`src/rtl/attn_pkg.sv`:
```
// rtl/attn_pkg.sv - shared defaults, row-stage FSM encoding and index width helper
package attn_pkg;

    localparam int DATA_W_DEF = 16;
    localparam int N_DEF      = 8;

    typedef enum logic [1:0] {
        IDLE   = 2'd0,
        STREAM = 2'd1,
        FIN    = 2'd2
    } state_t;

    function automatic int idx_w(input int n);
        return (n > 1) ? $clog2(n) : 1;
    endfunction

endpackage

```
`src/rtl/clamp_sub.sv`:
```
// rtl/clamp_sub.sv - signed W-bit subtract a-b, clamped at zero, unsigned W-bit result
module clamp_sub #(
    parameter int W = 16
) (
    input  logic [W-1:0] a,
    input  logic [W-1:0] b,
    output logic [W-1:0] y
);

    // One extra bit holds the full signed range of a-b; its MSB flags a < b.
    logic [W:0] diff;

    assign diff = {a[W-1], a} - {b[W-1], b};
    assign y    = diff[W] ? '0 : diff[W-1:0];

endmodule

```
`src/rtl/min_offset_sub.sv`:
```
// rtl/min_offset_sub.sv - latches a row and its minimum, streams clamped offsets; ROW_SUM_EN adds row_sum
module min_offset_sub
    import attn_pkg::*;
#(
    parameter int DATA_W = DATA_W_DEF,
    parameter int N      = N_DEF
) (
    input  logic                          clk,
    input  logic                          rst_n,
    input  logic                          start,
    input  logic [N*DATA_W-1:0]           numbers,
    input  logic [DATA_W-1:0]             min_val,
    output logic                          busy,
    output logic                          out_valid,
    input  logic                          out_ready,
    output logic [DATA_W-1:0]             out_data,
    output logic [$clog2(N)-1:0]          out_idx,
    output logic                          done
`ifdef ROW_SUM_EN
    ,
    output logic [DATA_W+$clog2(N)-1:0]   row_sum
`endif
);

    localparam int IW = idx_w(N);

    state_t              state_q, state_d;
    logic [DATA_W-1:0]   row_q [N];
    logic [DATA_W-1:0]   min_q;
    logic [IW-1:0]       idx_q;
    logic [IW-1:0]       nidx;
    logic [DATA_W-1:0]   sub_a;
    logic [DATA_W-1:0]   sub_b;
    logic [DATA_W-1:0]   offset;
    logic                hs;
    logic                last;

    assign hs   = (state_q == STREAM) && out_ready;
    assign last = (idx_q == IW'(N - 1));
    assign nidx = idx_q + 1'b1;

    // In IDLE the subtractor looks at the incoming row so element 0 is ready
    // in the first STREAM cycle; afterwards it prepares the next element.
    assign sub_a = (state_q == IDLE) ? numbers[DATA_W-1:0] : row_q[nidx];
    assign sub_b = (state_q == IDLE) ? min_val : min_q;

    clamp_sub #(.W(DATA_W)) u_clamp_sub (
        .a (sub_a),
        .b (sub_b),
        .y (offset)
    );

    always_ff @(posedge clk or negedge rst_n) begin
        if (!rst_n) begin
            state_q <= IDLE;
        end else begin
            state_q <= state_d;
        end
    end

    always_comb begin
        state_d = state_q;
        case (state_q)
            IDLE:    if (start) state_d = STREAM;
            STREAM:  if (hs && last) state_d = FIN;
            FIN:     state_d = IDLE;
            default: state_d = IDLE;
        endcase
    end

    always_ff @(posedge clk or negedge rst_n) begin
        if (!rst_n) begin
            for (int i = 0; i < N; i++) row_q[i] <= '0;
            min_q    <= '0;
            idx_q    <= '0;
            out_data <= '0;
        end else begin
            case (state_q)
                IDLE: begin
                    if (start) begin
                        for (int i = 0; i < N; i++) row_q[i] <= numbers[i*DATA_W +: DATA_W];
                        min_q    <= min_val;
                        idx_q    <= '0;
                        out_data <= offset;
                    end
                end
                STREAM: begin
                    if (hs) begin
                        if (last) begin
                            idx_q    <= '0;
                            out_data <= '0;
                        end else begin
                            idx_q    <= nidx;
                            out_data <= offset;
                        end
                    end
                end
                default: ;
            endcase
        end
    end

`ifdef ROW_SUM_EN
    always_ff @(posedge clk or negedge rst_n) begin
        if (!rst_n) begin
            row_sum <= '0;
        end else if (state_q == IDLE && start) begin
            row_sum <= '0;
        end else if (hs) begin
            row_sum <= row_sum + (DATA_W+IW)'(out_data);
        end
    end
`endif

    assign busy      = (state_q != IDLE);
    assign out_valid = (state_q == STREAM);
    assign done      = (state_q == FIN);
    assign out_idx   = idx_q;

endmodule

```
`config.mk`:
```
export PLATFORM = ihp-sg13g2
export DESIGN_NAME = min_offset_sub
export DESIGN_NICKNAME = d
export VERILOG_FILES = /design/src/rtl/attn_pkg.sv /design/src/rtl/clamp_sub.sv /design/src/rtl/min_offset_sub.sv
export SDC_FILE = /design/constraint.sdc
export NUM_CORES = 1
export LEC_CHECK = 0
export ABC_AREA = 1
export BUFFER_PORTS_ARGS = -buffer_cell sg13g2_buf_2
export CELL_PAD_IN_SITES_DETAIL_PLACEMENT = 1
export CELL_PAD_IN_SITES_GLOBAL_PLACEMENT = 1
export CORE_ASPECT_RATIO = 1.5
export CORE_UTILIZATION = 41
export CTS_CLUSTER_SIZE = 4
export DETAILED_ROUTE_END_ITERATION = 10
export PLACE_DENSITY_LB_ADDON = 0.1
export SYNTH_ARGS = -nofsm -noshare
export SYNTH_HDL_FRONTEND = slang
export SYNTH_HIERARCHICAL = 1
export SYNTH_SLANG_ARGS = --single-unit
```
`constraint.sdc`:
```
create_clock -name clk -period 2.1 [get_ports clk]
set_clock_uncertainty 0.15 [all_clocks]
set_input_delay 0.21 -clock clk [delete_from_list [all_inputs] [get_ports clk]]
set_output_delay 0.21 -clock clk [all_outputs]
set_load 0.005 [all_outputs]
```
# --- After elaboration in Yosys (flattened, before gate mapping) ---
# Cells that the tools add are included.
op_classes:
  add_sub_neg: 2
  magnitude_cmp: 1
  n_eq_ne: 6
  mux: 17
  bitwise: 1
  reduce_logical: 8
op_table:
  columns: ["operator", "n"]
  rows:
  - ["$mux W16", 8]
  - ["$bmux W16 S3", 1]
  - ["$pmux W16 S2", 1]
  - ["$sub A16 B16 Y17", 1]
  - ["$mux W3", 3]
  - ["$pmux W3 S2", 1]
  - ["$ge A4 B4 Y1 const B", 1]
  - ["$mux W2", 2]
  - ["$ne A2 B1 Y1 const B", 2]
  - ["$not A3 Y4", 1]
  - ["$pmux W2 S2", 1]
  - ["$reduce_and A2 Y1", 2]
  - ["$reduce_bool A2 Y1", 2]
  - ["$add A3 B1 Y3 const B", 1]
  - ["$eq A3 B3 Y1 const B", 1]
  - ["$reduce_and A3 Y1", 1]
  - ["$eq A2 B1 Y1 const B", 1]
  - ["$eq A2 B2 Y1 const B", 1]
  - ["$logic_and A1 B1 Y1", 2]
  - ["$logic_not A2 Y1", 1]
  - ["$ne A2 B2 Y1 const B", 1]
word_totals:
  ff_bits: 165
  in_bits: 148
  output_inout_bits: 22
  wordCells: 47

# --- Logic depth before layout (Yosys ltp) ---
depth:
  ltp_word: 11
  depth_mapped: 31
  depth_no_buf: 29

# --- By module ---
# Netlist, hierarchy kept.
modules_own_cells:
  columns: ["module", "instances", "cells_each", "area_per_inst_um2", "seq_area_each_um2"]
  rows:
  - ["min_offset_sub", 1, 807, 14685.8, 8083.2]
  - ["clamp_sub", 1, 147, 1320.8, 0.0]

# --- Worst setup path after synthesis ---
# Ideal clock, no wire load.
synth_timing:
  path_type: "register -> register"
  start: "register idx_q[1] (netlist: out_idx[1])"
  end: "register out_data[6]"
  t_arrival_ps: 2068
  path_slack_ps: -244
  stages_incl_launch_ff: 31
  synth_period_minus_slack_ps: 2344
  cell_sequence: "dfrbpq_1 > buf_8 > nor2_2 > buf_8 > nand2_1 > nand2_1 > nor2_1 > nand2_1 > nand3_1 > nand2_1 > nor2_2 > o21ai_1 > nand2_1 > nand2_2 > nand2_2 > nand2_2 > nand3_1 > nand2_2 > nand2_2 > nand2_2 > nand3_1 > nand2_2 > nand2_2 > nand2_2 > nand3_1 > nand2_1 > nand2_2 > buf_8 > nor2_2 > nand3_1 > o21ai_1"
synth_via:
  elab_chain_cells: 11
synth_lines:
  columns: ["element", "line_no", "source"]
  rows:
  - ["start, declared", "min_offset_sub.sv:30", "logic [IW-1:0] idx_q;"]
  - ["start signal, assigned", "min_offset_sub.sv:93", "idx_q <= nidx;"]
  - ["$add A3 B1 Y3 *", "min_offset_sub.sv:40", "assign nidx = idx_q + 1'b1;"]
  - ["$not A3 Y4 (not written as such) *", "min_offset_sub.sv:44", "assign sub_a = (state_q == IDLE) ? numbers[DATA_W-1:0] : row_q[nidx];"]
  - ["$bmux W16 S3 *", "min_offset_sub.sv:44", null]
  - ["$mux W16 (not written as such) * (2 in a row)", "min_offset_sub.sv:44", null]
  - ["$mux W16 *", "min_offset_sub.sv:44", null]
  - ["named net sub_a[0]", "min_offset_sub.sv:32", "logic [DATA_W-1:0] sub_a;"]
  - ["$sub A16 B16 Y17 *", "clamp_sub.sv:13", "assign diff = {a[W-1], a} - {b[W-1], b};"]
  - ["$mux W16 *", "clamp_sub.sv:14", "assign y = diff[W] ? '0 : diff[W-1:0];"]
  - ["named net offset[6]", "min_offset_sub.sv:34", "logic [DATA_W-1:0] offset;"]
  - ["$mux W16", "min_offset_sub.sv:89", "if (last) begin"]
  - ["$mux W16", "min_offset_sub.sv:88", "if (hs) begin"]
  - ["$pmux W16 S2 *", "min_offset_sub.sv:78", "case (state_q)"]
  - ["end signal, assigned", "min_offset_sub.sv:84", "out_data <= offset;"]
  - ["end signal, assigned", "min_offset_sub.sv:94", "out_data <= offset;"]
  - ["end, declared", "min_offset_sub.sv:16", "output logic [DATA_W-1:0] out_data,"]
# Mark *: on every way through the listed nets, which the timed path passes. The rest lies on a longest branch. The select of a mux whose other input is x is not followed.
# A chain may end at the register's enable or synchronous reset.

# --- Worst setup path in the final report ---
layout_timing:
  start: "register idx_q[0] (netlist: out_idx[0])"
  end: "register out_data[9]"
# The elaborated chain is that of the path after synthesis.

==> results.txt <==
- Metal3 wire len: ~18000 um
* Initial antenna violation count: 0
* Footprint of the multi-input gates: 0.007042 mm2
- 0 antenna diodes ended up in the layout.
- Data on the critical path is required at its endpoint by around 2.2 ns.
- Of the synthesized area, sequential elements account for 0.5050.
* Number of buffers created by CTS: 49
* Post-route clock period utilization: 1.308
* Post-CTS clock slew at the launch and capture registers of the worst setup and hold paths: about 0.030 ns
- Critical-path top delay cell: dfrbpq_2
- IO buf count: approximately 170
- Final ANT Viol Nets: 0
* Largest net degree at the start of global routing: 17
- The tool flagged a number of max-cap violations equal to 0.
- In this run the worst hold path is classified as in2async.
* Worst reg2reg path depth: 32
* Via count of the first global-routing pass: about 9300
- The floorplan has 63 rows.
- Finished Layout Cells: between 1500 and 2000
* Wire length per cell after detailed routing: about 30 um
- Commonest cells after routing, fill and taps aside: buf_1 (285), nand2_1 (207), buf_2 (194)
- In the final layout, the share of cells above drive strength 1 is 0.2101.
- Vertical extent of the die: roughly 280 um
* Share of the synthesized area in compound gates (AO/OA/AOI/OAI): 0.03752
- The tree is rooted in a buf_8.
* Signal arrival time at the worst endpoint: between 2 and 3 ns
- The run finished, with violations left.
- After synthesis the netlist holds a flip-flop and latch count of between 150 and 200.
- STA classifies the critical path endpoint as a register.
* Number of library cell types mapped by synthesis: 26
- Static timing analysis puts the maximum clock frequency at approximately 360 MHz.
- Of all nets on the critical path, the largest fanout is 8.
- Total Wirelength: roughly 47000 um
- The count of endpoints failing hold in the final timing report was 0.
- Total count of max-transition violations in the final report: 0
* First-pass GRT wire length: approximately 69000 um
- After the first detailed-routing iteration, the DRC count stood at ~510.
* Width of the die: 196.3 um
- Detail Placement HPWL: 32160 um
* Number of instances in the synthesized netlist: 954
* Overall via count from detail_route: ~9000
- Unrepaired setup endpoints after global routing: yes
* Deepest clock path buffer count: 3
- Nets in the synthesized netlist: approximately 1100
- Starting density of the core: 0.4180
* Clock tree from TritonCTS: built
* Metal4 Routed Length: around 1400 um
* Portion of netlist area occupied by mux cells: 0.1451
* Count of H-tree levels built during CTS: 5
- Slew at the pin closest to its max-slew limit: ~0.28 ns
- The floorplan step defined a die boundary enclosing roughly 0.054 mm2.
- Measured against its own limit, the worst slew margin works out to 0.8892.
- For the final routed database, the setup TNS stands at -9.079 ns.
- For this run the aggregate overflow at the end of global routing stands at 0.
* Launching element type of the critical path: register
- Fin worst setup slack: -0.6469 ns
- Routability congestion estimate from global placement: 0.5303
- The max-fanout violation count is 1.
- Number of tapcells: 0
- Before CTS, the worst setup slack after placement is -0.5287 ns.
* Std-Cell Core Area: 0.03829 mm2
- By area, the combinational part of the netlist is dominated by simple AND/OR/NAND/NOR gates.
* Metal2 layer wirelength in the final routing: between 20000 and 30000 um
- Total DRC errors in the routed layout: 0
- For this run, the slowest stage of the critical path takes about 0.21 ns.
- Xor and xnor fraction of the mapped netlist area: 0.01270
- A synthesized cell averages 16.78 um2.
- Across every metal layer, demand over resource in global routing totals 0.1144.
- Commonest register cell after synthesis: dfrbpq_1
- Register Area: 0.008087 mm2
* Iteration count of the initial detailed-routing pass: 4
* CP Class: reg2reg
- Mean number of vias per cell: about 5.6
- Shortest period the worst path allows: 2.747 ns
- Setup violations remaining at the end of the flow were counted as 16.
- Final-layout fill cell count: between 2000 and 3000
* Number of sinks on the clock net: approximately 170
- Yosys printed 4 warnings.
- Relative area change from synthesis to final layout: 46.68%
- Of the total synthesized cell area, the portion taken by AND, OR, NAND and NOR gates is 0.2344.
- Most frequent standard cell in the layout excluding fill and tap cells: buf_1
* Cell occurring most often along the worst timing path: nand2_2
- The clock reaches the later pin of the worst-skew pair after 0.38 ns.
- Post-Syn Area: approximately 0.016 mm2
- Number of placed instances with taps included: ~1300
* Violations in the final reports: max-fanout violations, negative setup slack
* Io pins: 170
- Number of nets in the final layout: around 1700
stage by stage:
stage               hold WS, ns  instance area, um2  utilization
CTS                     0.06559               23280       0.6078
global route            0.08482               23480       0.6131
floorplan                0.1188               16020            -
detailed placement       0.1372               18640       0.4869
global placement         0.1286               18640       0.4869
finish                  0.09823               23480       0.6131
Yosys cell counts (3+ instances only):
cell type | instances | area share
nor2b_1 | 7 | 0.0040
inv_4 | 3 | 0.0020
nand3_1 | 107 | 0.061
nor2_2 | 16 | 0.011
dfrbpq_1 | 165 | 0.50
a21oi_1 | 26 | 0.015
nand2b_1 | 14 | 0.0079
nand2_1 | 238 | 0.11
o21ai_1 | 39 | 0.022
mux2_1 | 128 | 0.15
buf_1 | 13 | 0.0059
nor2_1 | 70 | 0.032
xnor2_1 | 13 | 0.012
buf_8 | 11 | 0.016
buf_2 | 15 | 0.0085
buf_4 | 14 | 0.013
inv_1 | 54 | 0.018
and2_1 | 3 | 0.0017
nand2_2 | 11 | 0.0075
final cells by class:
| cell class | instances | share of cell area |
|---|---|---|
| Clock buffer | 50 | 0.06437 |
| Clock inverter | 5 | 0.001159 |
| Inverter | 59 | 0.01546 |
| Multi-Input combinational cell | 677 | 0.2999 |
| Sequential cell | 165 | 0.3444 |
| Timing Repair Buffer | 634 | 0.2747 |
critical path: cells and delay by family, from the launching register on:
| family | cells | cell delay, ns |
|---|---|---|
| simple gates | 21 | 1.38 |
| buf+inv | 9 | 0.73 |
| flops | 1 | 0.21 |
| compound gates | 2 | 0.17 |
what timing repair did:
action                                  4_1_cts  5_1_grt
hold endpoints to repair                    148        0
setup buffers                                78       31
resized for setup                            30       26
hold buffers                                145        0
endpoints found under the setup margin       16       16
pin swaps                                    22       30
kinds of logic (layout without fill, tap and decap cells):
logic type	count (synthesis)	after routing
AOI/OAI and AO/OA	66	66
xor gates and xnor gates	14	14
buffers and inverters	112	748
DFF	165	165
muxes	128	128
and+or+nand+nor	469	469
path summary, 6_finish.rpt:
| check | from | slack [ns] | endpoint |
|---|---|---|---|
| setup / recovery | out_idx[0] | -0.65 | out_data[9] |
| hold / removal | rst_n | 0.1 | row_q[16] |
| min in group clk | min_q[4] | 0.14 | min_q[4] |
| hold reg to reg | min_q[4] | 0.14 | min_q[4] |
| setup reg to reg | out_idx[0] | -0.65 | out_data[9] |
| max in group asynchronous | rst_n | 1.16 | row_q[112] |
state kept, by name, indices dropped and copies added, names as in the netlist:
| register | cells |
|---|---|
| out_idx | 3 |
| row_q | 128 |
| min_q | 16 |
| state_q | 2 |
| out_data | 16 |
layer usage:
| metal | vias to the layer above | part of all wire | GRT usage |
|---|---|---|---|
| Metal4 | 0 | 0.030 | 0.001141 |
| Metal3 | 189 | 0.39 | 0.1564 |
| Metal1 | 4523 | - | - |
| Metal5 | - | 0 | 0 |
| Metal2 | 4179 | 0.58 | 0.3187 |
Power is left out: the tool's default activity adds up to more than one toggle a clock period on the data nets, which glitch-free logic cannot reach.
